**src/rtl/cpu_bist_pkg.sv**
```systemverilog
// cpu_bist_pkg: shared types and constants for the CPU board BIST sequencer.
//   - state_e        : sequencer FSM states
//   - vector counts  : NUM_VECTORS total, the first MUX_VECTORS exercise the mux
//   - SW_* / LED_*   : bit positions on the CPU's SW[9:0] / LEDR[9:0] buses
package cpu_bist_pkg;

  typedef enum logic [2:0] {
    ST_IDLE,
    ST_DRIVE,
    ST_SETTLE,
    ST_CHECK,
    ST_DONE
  } state_e;

  localparam int NUM_VECTORS = 16;
  localparam int MUX_VECTORS = 8;

  localparam int SW_W  = 10;
  localparam int LED_W = 10;
  localparam int IDX_W = 4;
  localparam int ERR_W = 5;

  // Switch inputs of the CPU under test
  localparam int SW_IN0 = 0;
  localparam int SW_IN1 = 1;
  localparam int SW_SEL = 2;
  localparam int SW_A   = 7;
  localparam int SW_B   = 8;
  localparam int SW_CIN = 9;

  // LED outputs of the CPU under test
  localparam int LED_MUX  = 0;
  localparam int LED_COUT = 8;
  localparam int LED_S    = 9;

endpackage

```
**src/rtl/cpu_bist_golden.sv**
```systemverilog
// cpu_bist_golden: combinational vector table and golden model.
//   idx_i      [3:0] : vector index 0..15
//   vec_o      [9:0] : SW pattern to drive for this index
//   expected_o [9:0] : expected LEDR value (only bits set in mask_o matter)
//   mask_o     [9:0] : LEDR bits that are compared for this index
module cpu_bist_golden
  import cpu_bist_pkg::*;
(
  input  logic [IDX_W-1:0] idx_i,
  output logic [SW_W-1:0]  vec_o,
  output logic [LED_W-1:0] expected_o,
  output logic [LED_W-1:0] mask_o
);

  logic op_a, op_b, op_c;

  // The low three index bits are the operands in both phases.
  assign op_a = idx_i[2];
  assign op_b = idx_i[1];
  assign op_c = idx_i[0];

  always_comb begin
    vec_o      = '0;
    expected_o = '0;
    mask_o     = '0;
    if (idx_i < IDX_W'(MUX_VECTORS)) begin
      // Mux phase: sel=idx[2], in1=idx[1], in0=idx[0]
      vec_o[SW_SEL]       = op_a;
      vec_o[SW_IN1]       = op_b;
      vec_o[SW_IN0]       = op_c;
      expected_o[LED_MUX] = op_a ? op_b : op_c;
      mask_o[LED_MUX]     = 1'b1;
    end else begin
      // Full adder phase: A=idx[2], B=idx[1], Cin=idx[0]
      vec_o[SW_A]          = op_a;
      vec_o[SW_B]          = op_b;
      vec_o[SW_CIN]        = op_c;
      expected_o[LED_S]    = op_a ^ op_b ^ op_c;
      expected_o[LED_COUT] = (op_a & op_b) | (op_a & op_c) | (op_b & op_c);
      mask_o[LED_S]        = 1'b1;
      mask_o[LED_COUT]     = 1'b1;
    end
  end

endmodule

```
**src/rtl/cpu_bist_sequencer.sv**
```systemverilog
// cpu_bist_sequencer: drives 16 fixed vectors onto the CPU's SW inputs, waits a
// settle time for each, and checks the CPU's LEDR outputs against a golden model.
//   clk, reset (async, active-high)
//   start      : one-cycle run request, honoured in IDLE or DONE
//   sw_out     : drives CPU SW[9:0]
//   ledr_in    : CPU LEDR[9:0]
//   busy       : run in progress
//   done       : run finished, held until next start/reset
//   pass       : valid with done; 1 when no vector mismatched
//   err_count  : number of mismatching vectors (0..16)
//   fail_valid : a mismatch has been seen this run
//   first_fail : index of the first mismatching vector
module cpu_bist_sequencer
  import cpu_bist_pkg::*;
#(
  parameter int SETTLE_CYCLES = 4
)
(
  input  logic             clk,
  input  logic             reset,
  input  logic             start,
  output logic [SW_W-1:0]  sw_out,
  input  logic [LED_W-1:0] ledr_in,
  output logic             busy,
  output logic             done,
  output logic             pass,
  output logic [ERR_W-1:0] err_count,
  output logic             fail_valid,
  output logic [IDX_W-1:0] first_fail
);

  // The counter is loaded with SETTLE_CYCLES-1, so it only needs to hold that.
  localparam int CNT_W = (SETTLE_CYCLES > 1) ? $clog2(SETTLE_CYCLES) : 1;
  localparam logic [IDX_W-1:0] LAST_IDX = IDX_W'(NUM_VECTORS - 1);

  state_e             state_q, state_d;
  logic [IDX_W-1:0]   idx_q, idx_d;
  logic [CNT_W-1:0]   cnt_q, cnt_d;
  logic [SW_W-1:0]    sw_q, sw_d;
  logic               busy_q, busy_d;
  logic               done_q, done_d;
  logic               pass_q, pass_d;
  logic [ERR_W-1:0]   err_q, err_d;
  logic               fv_q, fv_d;
  logic [IDX_W-1:0]   ff_q, ff_d;

  logic [SW_W-1:0]    gold_vec;
  logic [LED_W-1:0]   gold_exp;
  logic [LED_W-1:0]   gold_mask;
  logic               mismatch;
  logic [ERR_W-1:0]   err_inc;

  cpu_bist_golden u_golden (
    .idx_i      (idx_q),
    .vec_o      (gold_vec),
    .expected_o (gold_exp),
    .mask_o     (gold_mask)
  );

  assign mismatch = |((ledr_in ^ gold_exp) & gold_mask);
  // Error count including the vector currently being checked.
  assign err_inc  = err_q + ERR_W'(mismatch);

  always_ff @(posedge clk or posedge reset) begin
    if (reset) begin
      state_q <= ST_IDLE;
      idx_q   <= '0;
      cnt_q   <= '0;
      sw_q    <= '0;
      busy_q  <= 1'b0;
      done_q  <= 1'b0;
      pass_q  <= 1'b0;
      err_q   <= '0;
      fv_q    <= 1'b0;
      ff_q    <= '0;
    end else begin
      state_q <= state_d;
      idx_q   <= idx_d;
      cnt_q   <= cnt_d;
      sw_q    <= sw_d;
      busy_q  <= busy_d;
      done_q  <= done_d;
      pass_q  <= pass_d;
      err_q   <= err_d;
      fv_q    <= fv_d;
      ff_q    <= ff_d;
    end
  end

  always_comb begin
    state_d = state_q;
    idx_d   = idx_q;
    cnt_d   = cnt_q;
    sw_d    = sw_q;
    busy_d  = busy_q;
    done_d  = done_q;
    pass_d  = pass_q;
    err_d   = err_q;
    fv_d    = fv_q;
    ff_d    = ff_q;

    case (state_q)
      ST_IDLE, ST_DONE: begin
        if (start) begin
          state_d = ST_DRIVE;
          idx_d   = '0;
          err_d   = '0;
          fv_d    = 1'b0;
          ff_d    = '0;
          done_d  = 1'b0;
          pass_d  = 1'b0;
          busy_d  = 1'b1;
        end
      end

      ST_DRIVE: begin
        sw_d    = gold_vec;
        cnt_d   = CNT_W'(SETTLE_CYCLES - 1);
        state_d = ST_SETTLE;
      end

      ST_SETTLE: begin
        if (cnt_q == '0) begin
          state_d = ST_CHECK;
        end else begin
          cnt_d = cnt_q - CNT_W'(1);
        end
      end

      ST_CHECK: begin
        if (mismatch) begin
          err_d = err_inc;
          if (!fv_q) begin
            fv_d = 1'b1;
            ff_d = idx_q;
          end
        end
        if (idx_q == LAST_IDX) begin
          // A start on this edge is not seen: DONE is only entered here.
          state_d = ST_DONE;
          busy_d  = 1'b0;
          done_d  = 1'b1;
          pass_d  = (err_inc == '0);
          sw_d    = '0;
        end else begin
          idx_d   = idx_q + IDX_W'(1);
          state_d = ST_DRIVE;
        end
      end

      default: begin
        state_d = ST_IDLE;
      end
    endcase
  end

  assign sw_out     = sw_q;
  assign busy       = busy_q;
  assign done       = done_q;
  assign pass       = pass_q;
  assign err_count  = err_q;
  assign fail_valid = fv_q;
  assign first_fail = ff_q;

endmodule

```
**config.mk**
```make
export PLATFORM = ihp-sg13g2
export DESIGN_NAME = cpu_bist_sequencer
export DESIGN_NICKNAME = d
export VERILOG_FILES = /design/src/rtl/cpu_bist_pkg.sv /design/src/rtl/cpu_bist_golden.sv /design/src/rtl/cpu_bist_sequencer.sv
export SDC_FILE = /design/constraint.sdc
export NUM_CORES = 1
export LEC_CHECK = 0
export BUFFER_PORTS_ARGS = -buffer_cell sg13g2_buf_2
export CAP_MARGIN = 20
export CORE_ASPECT_RATIO = 1.2
export CORE_MARGIN = 20
export CORE_UTILIZATION = 50
export CTS_BUF_LIST = sg13g2_buf_8
export DETAILED_ROUTE_END_ITERATION = 10
export PLACE_DENSITY_LB_ADDON = 0.15
export SLEW_MARGIN = 10
export SYNTH_ARGS = -nofsm -noshare
export SYNTH_HDL_FRONTEND = slang
export SYNTH_HIERARCHICAL = 1
export SYNTH_SLANG_ARGS = --single-unit
```
**constraint.sdc**
```tcl
create_clock -name clk -period 1.7 [get_ports clk]
set_clock_uncertainty 0.1 [all_clocks]
set_input_delay 0.425 -clock clk [delete_from_list [all_inputs] [get_ports clk]]
set_output_delay 0.425 -clock clk [all_outputs]
set_load 0.05 [all_outputs]
```
==> impl_metrics.ini, run 1 <==
[outcome]
status = complete, no violations

[worst_setup_path]
path_class = flop to flop
end_kind = flop
start_kind = flop
timing.rr.start = idx_q[2]
cp.required_ps = 1650
critPathMaxFanout = 7
critPathLaunch = idx_q[2]
cp.arrival_ps = 1530

[synthesis]
muxShareOfSynthArea = 0.0171
yosysSeqAreaShare = 0.491
postSynthAreaPerCell_um2 = 15.6
synth.area.top_cells = dfrbpq_1 49%, a22oi_1 5.1%, xor2_1 5.0%
syn_inst = 205
ys_warn_count = 4
syn_area_um2 = 3190
synth.top_cell.area_share = 0.491
ys_ff_latch = 32
synth_xor_area_frac = 0.0637
synth_largest_area_cell = dfrbpq_1
ys_types = 29
synth_comb_area_leader = compound AO/OA/AOI/OAI gates
synth_compound_area_frac = 0.159
synth-simple-area-share = 0.154

[power]
combPwrFrac = 0.314
switching_power_w = 0.000917
pwr-share-seq = 0.490
swShare = 0.307
power.density_nw_per_um2 = 790
intPower_w = 0.00207
ir_drop_mv = 6.74
leakagePower_nw = 160
clkPwrFrac = 0.196

[place]
place.gp.congestion = 0.493
port-buffer-count = 35
place_hpwl_um = 4100
place_area_um2 = 3540
placed_cells = 248

[clocking]
cts_inserted_buffers = 9
root_buffer = buf_8
cts.clk_slew.worst_paths_ps = 30
holdBufCountCts = 0
cts_tree = done
htreeDepth = 3
ctsLongestPathBuffers = 2
cts.sinks = 32
clk_latency_ps = 170

[final_layout]
final_area_um2 = 3780
fin_cells = 259
antennaDiodeCount = 0
area_growth_pct = 18.5
drive_gt1_frac = 0.201
seq_area_um2 = 1570
nNetsFinal = 274
num-fill-cells = 322
multiInputGateArea_um2 = 1260

[global_routing]
grt_max_degree = 9
grt_antenna_before_repair = 0
grt_pass1_vias = 1410
grt-ovfl-total = 0
track_usage = 0.0559
grt_pass1_wl_um = 8520

[timing]
slew_violations = 0
max_slew_margin = 0.915
hold_violations = 0
drv_fanout = 0
setup_viol = 0
fmax_mhz = 636
worstMarginPinSlew_ps = 213
timing.final.crit_period_ps = 1570
final.period_utilization = 0.925

[floorplan]
tap_cells = 0
die-area_um2 = 14400
die_w_um = 113
ios = 36
num_rows = 22
coreArea_um2 = 6030
start_util = 0.530
die_y_um = 128

[routing]
drt_pass1_iterations = 4
postRouteAntennaNets = 0
wl_um = 5170
dr.first_iter.drc_count = 110
wire_per_inst_um = 20.0
viasPerCell = 5.27
drc = 0
vias = 1364

[hold_path]
min-delay-start = state_q[2]
hold_class = flop to flop

[flow_run]
max_cap_viol_count = 0
## final cells by class
class,instances,share of cell area
multi-input cells,122,0.333
inverters,25,0.0360
tie cells,18,0.0345
clock buffers,9,0.0561
flip-flops and latches,32,0.416
repair buffers,53,0.125
## metrics by stage
step           setup TNS [ps]  utilization  setup WS (ps)  total power [W]  hold slack (ps)
2_1_floorplan               0            -            125          0.00216              158
3_3_place_gp                0        0.587            100          0.00238              182
6_report                    0        0.627            128          0.00299              187
5_1_grt                 -2.41        0.627          -2.41          0.00315              212
3_5_place_dp                0        0.587           67.7          0.00239              182
4_1_cts                     0        0.622           59.8          0.00298              191
## metal layers
layer	GRT usage	vias up	wire, um
Metal5	0	-	0
Metal4	0	0	32
Metal3	0.0814	16	2040
Metal2	0.151	558	3100
Metal1	-	790	-
## synth_stat cells
cell,n
dfrbpq_1,32
nand3b_1,1
nand2_2,1
nor4_1,2
a221oi_1,1
nand3_1,9
o21ai_1,16
nor2b_1,4
nor3_1,7
and2_1,4
or2_2,1
inv_1,25
buf_8,2
mux2_1,3
nand2_1,14
xnor2_1,3
nand2b_1,3
xor2_1,11
a21o_1,7
a21o_2,1
buf_4,1
buf_1,21
a22oi_1,15
nor2_1,6
a21oi_1,9
buf_2,1
nand4_1,3
and3_1,1
tielo,1
## flip-flops by register name (all words and copies together) (netlist names)
signal and flops:
first_fail 4, busy 1, err_count 5, done 1
cnt_q 2, state_q 3, sw_out 10, pass 1
idx_q 4, fail_valid 1
## placed cells by master (no fill, tap or decap), types with 2 or more instances in the layout
master / count
a21o_1: 7
mux2_1: 3
nand2_1: 14
nor2_1: 6
xor2_1: 11
inv_1: 25
nand2b_1: 3
dfrbpq_2: 2
nand3_1: 9
o21ai_1: 16
a21oi_1: 9
and2_1: 4
nor2b_1: 4
xnor2_1: 3
tielo: 18
nand4_1: 3
buf_1: 15
dfrbpq_1: 30
buf_2: 36
nor3_1: 7
buf_8: 10
a22oi_1: 15
nor4_1: 2
## final timing paths
kind,endpoint,slack [ps],depth (start not counted)
worst min-delay path,state_q[1],190,1
worst max register to register,err_count[4],130,9
max in group asynchronous,sw_out[0],660,4
worst min register to register,state_q[1],190,1
min in group asynchronous,err_count[0],400,2
worst max-delay path,err_count[4],130,9
## power groups by stage
stage                     combinational (W)  clock (W)  sequential, W
after floorplan                    0.000491          0        0.00167
after global placement             0.000911          0        0.00147
after detailed placement           0.000915          0        0.00147
after CTS                          0.000919   0.000597        0.00146
after global routing                0.00103   0.000636        0.00149
final                              0.000937   0.000587        0.00146
## cells by family (layout without fill, tap and decap cells)
family	after synthesis	count (layout)
AOI/OAI and AO/OA	49	49
xor gates and xnor gates	14	14
buffers and inverters	50	87
DFF	32	32
muxes	3	3
other	1	18
and+or+nand+nor	56	56
## what timing repair did
| action | in CTS | in global routing |
|---|---|---|
| setup buffers | 0 | 2 |
| endpoints found under the setup margin | 0 | 9 |
| gates resized for setup | 0 | 4 |
| endpoints found under the hold margin | 0 | 0 |
## critical path, stage by stage, from the launching register on
cell,delay (ps)
dfrbpq_2,200
xnor2_1,100
mux2_1,180
xor2_1,100
a22oi_1,90
nand4_1,130
o21ai_1,130
buf_4,140
mux2_1,170
a21o_1,120
Note: power is estimated with default switching activity, not from simulation.
==> inputs of run 2 (changes only) <==
CORE_MARGIN = 35   (was 20)
==> run 2 against run 1 <==
Sequential power is essentially flat. Fmax shrank 1.2%. Combinational power grew 0.7%. Setup slack lost 19 ps. Cell count grew 0.77%. Clock power shrank 1%. Via count grew 0.51%. Global-route usage shrank 1.9 points. Critical path type unchanged. Largest cell class unchanged.
==> impl_metrics.ini, run 2 (same netlist as run 1, synthesis figures left out) <==
[outcome]
status = complete, no violations

[hold_path]
hold_class = flop to flop

[floorplan]
num_rows = 22
tap_cells = 0
die-area_um2 = 22500
die_w_um = 143
coreArea_um2 = 6030
die_y_um = 158
ios = 36
start_util = 0.530

[worst_setup_path]
cp_common_cell = o21ai_1
critPathMaxFanout = 8
cp.required_ps = 1640
end_kind = flop
cp.arrival_ps = 1530
worst_path_largest_cell_delay_ps = 210
path_class = flop to flop
crit_family = compound AO/OA/AOI/OAI gates
start_kind = flop
cp_slowest_cell = dfrbpq_1
cp_cell_sequence = xnor2_1, mux2_1, xor2_1, a22oi_1, nand4_1, o21ai_1, buf_4, buf_2, nand2_2, o21ai_1
cp.buffers_inverters = 2

[timing]
max_slew_margin = 0.916
rsz0062_at_grt = no
timing.final.crit_period_ps = 1590
hold_violations = 0
final.period_utilization = 0.936
setup_viol = 0
slew_violations = 0
finalSetupTns_ps = 0
drv_fanout = 0
fmax_mhz = 628
worstMarginPinSlew_ps = 212

[place]
port-buffer-count = 35
place_hpwl_um = 4640
place.gp.congestion = 0.503

[power]
combPwrFrac = 0.316
switching_power_w = 0.000930
power.density_nw_per_um2 = 790
pwr-share-seq = 0.490
intPower_w = 0.00206
power.total_w = 0.00299
clkPwrFrac = 0.194
leakagePower_nw = 160
swShare = 0.311
ir_drop_mv = 8.49

[flow_run]
max_cap_viol_count = 0

[clocking]
cts.clk_slew.worst_paths_ps = 20
cts_inserted_buffers = 9
cts_tree = done
clk_latency_ps = 170
root_buffer = buf_8
htreeDepth = 3
cts.sinks = 32
ctsLongestPathBuffers = 2

[global_routing]
grt_max_degree = 9
metal3_usage = 0.0557
grtUsagemetal2 = 0.0947
grtUsagemetal4 = 0
grt_pass1_wl_um = 8850
grt-ovfl-total = 0
track_usage = 0.0366
grt_antenna_before_repair = 0
top_usage_layer = Metal2
grt_pass1_vias = 1379

[routing]
viasPerCell = 5.25
wl_um = 5820
drt_pass1_iterations = 5
dr.first_iter.drc_count = 88
postRouteAntennaNets = 0
wire_per_inst_um = 22.3
drc = 0
vias = 1371

[final_layout]
largest_reg_flops = 10
area_growth_pct = 18.5
mostFrequentLayoutCell = buf_2
num-fill-cells = 322
mostFrequentLayoutCells = 39 x buf_2, 31 x dfrbpq_1, 25 x inv_1, 18 x tielo, 16 x o21ai_1
antennaDiodeCount = 0
drive_gt1_frac = 0.203
nNetsFinal = 276
seq_area_um2 = 1570
multiInputGateArea_um2 = 1260
[run 2: layer usage]
metal   vias to the layer above  wire length, um
Metal5                        -                0
Metal4                        0              126
Metal3                       19             2370
Metal2                      558             3320
Metal1                      794                -
[run 2: final timing paths]
check	endpoint	startpoint	depth (start not counted)	slack (ps)
min in group asynchronous	err_count[2]	reset	2	430
max in group asynchronous	sw_out[8]	reset	4	710
hold reg to reg	state_q[1]	state_q[2]	1	190
hold / removal	state_q[1]	state_q[2]	1	190
setup reg to reg	err_count[1]	idx_q[1]	10	110
setup / recovery	err_count[1]	idx_q[1]	10	110
[run 2: final cells by class]
type,count,area share
timing repair buffer,55,0.126
clock buffer,9,0.0561
tie,18,0.0345
sequential,32,0.415
inverter,25,0.0360
multi-input combinational,122,0.332
[run 2: power by group through the flow]
| stage | sequential [W] | combinational [W] | clock [W] |
|---|---|---|---|
| 4_1_cts | 0.00147 | 0.000934 | 0.000590 |
| 3_3_place_gp | 0.00147 | 0.000918 | 0 |
| 3_5_place_dp | 0.00147 | 0.000925 | 0 |
| 5_1_grt | 0.00149 | 0.00104 | 0.000619 |
| 6_report | 0.00146 | 0.000944 | 0.000580 |
| 2_1_floorplan | 0.00167 | 0.000491 | 0 |
[run 2: per-stage QoR]
step                      setup WS [ps]  cells  hold WS [ps]  area (um^2)   util
after floorplan                     125    222           158         3310      -
after global placement              108    248           178         3540  0.587
after detailed placement           69.4    248           183         3540  0.587
after CTS                          54.0    257           191         3750  0.623
after global routing               11.0    261           213         3780  0.628
final                               109    261           186         3780  0.628
[run 2: timing repair]
action | in CTS | in global routing
endpoints found under the setup margin | 0 | 6
gates resized for setup | 0 | 1
setup buffers | 0 | 4
hold buffers | 0 | 0
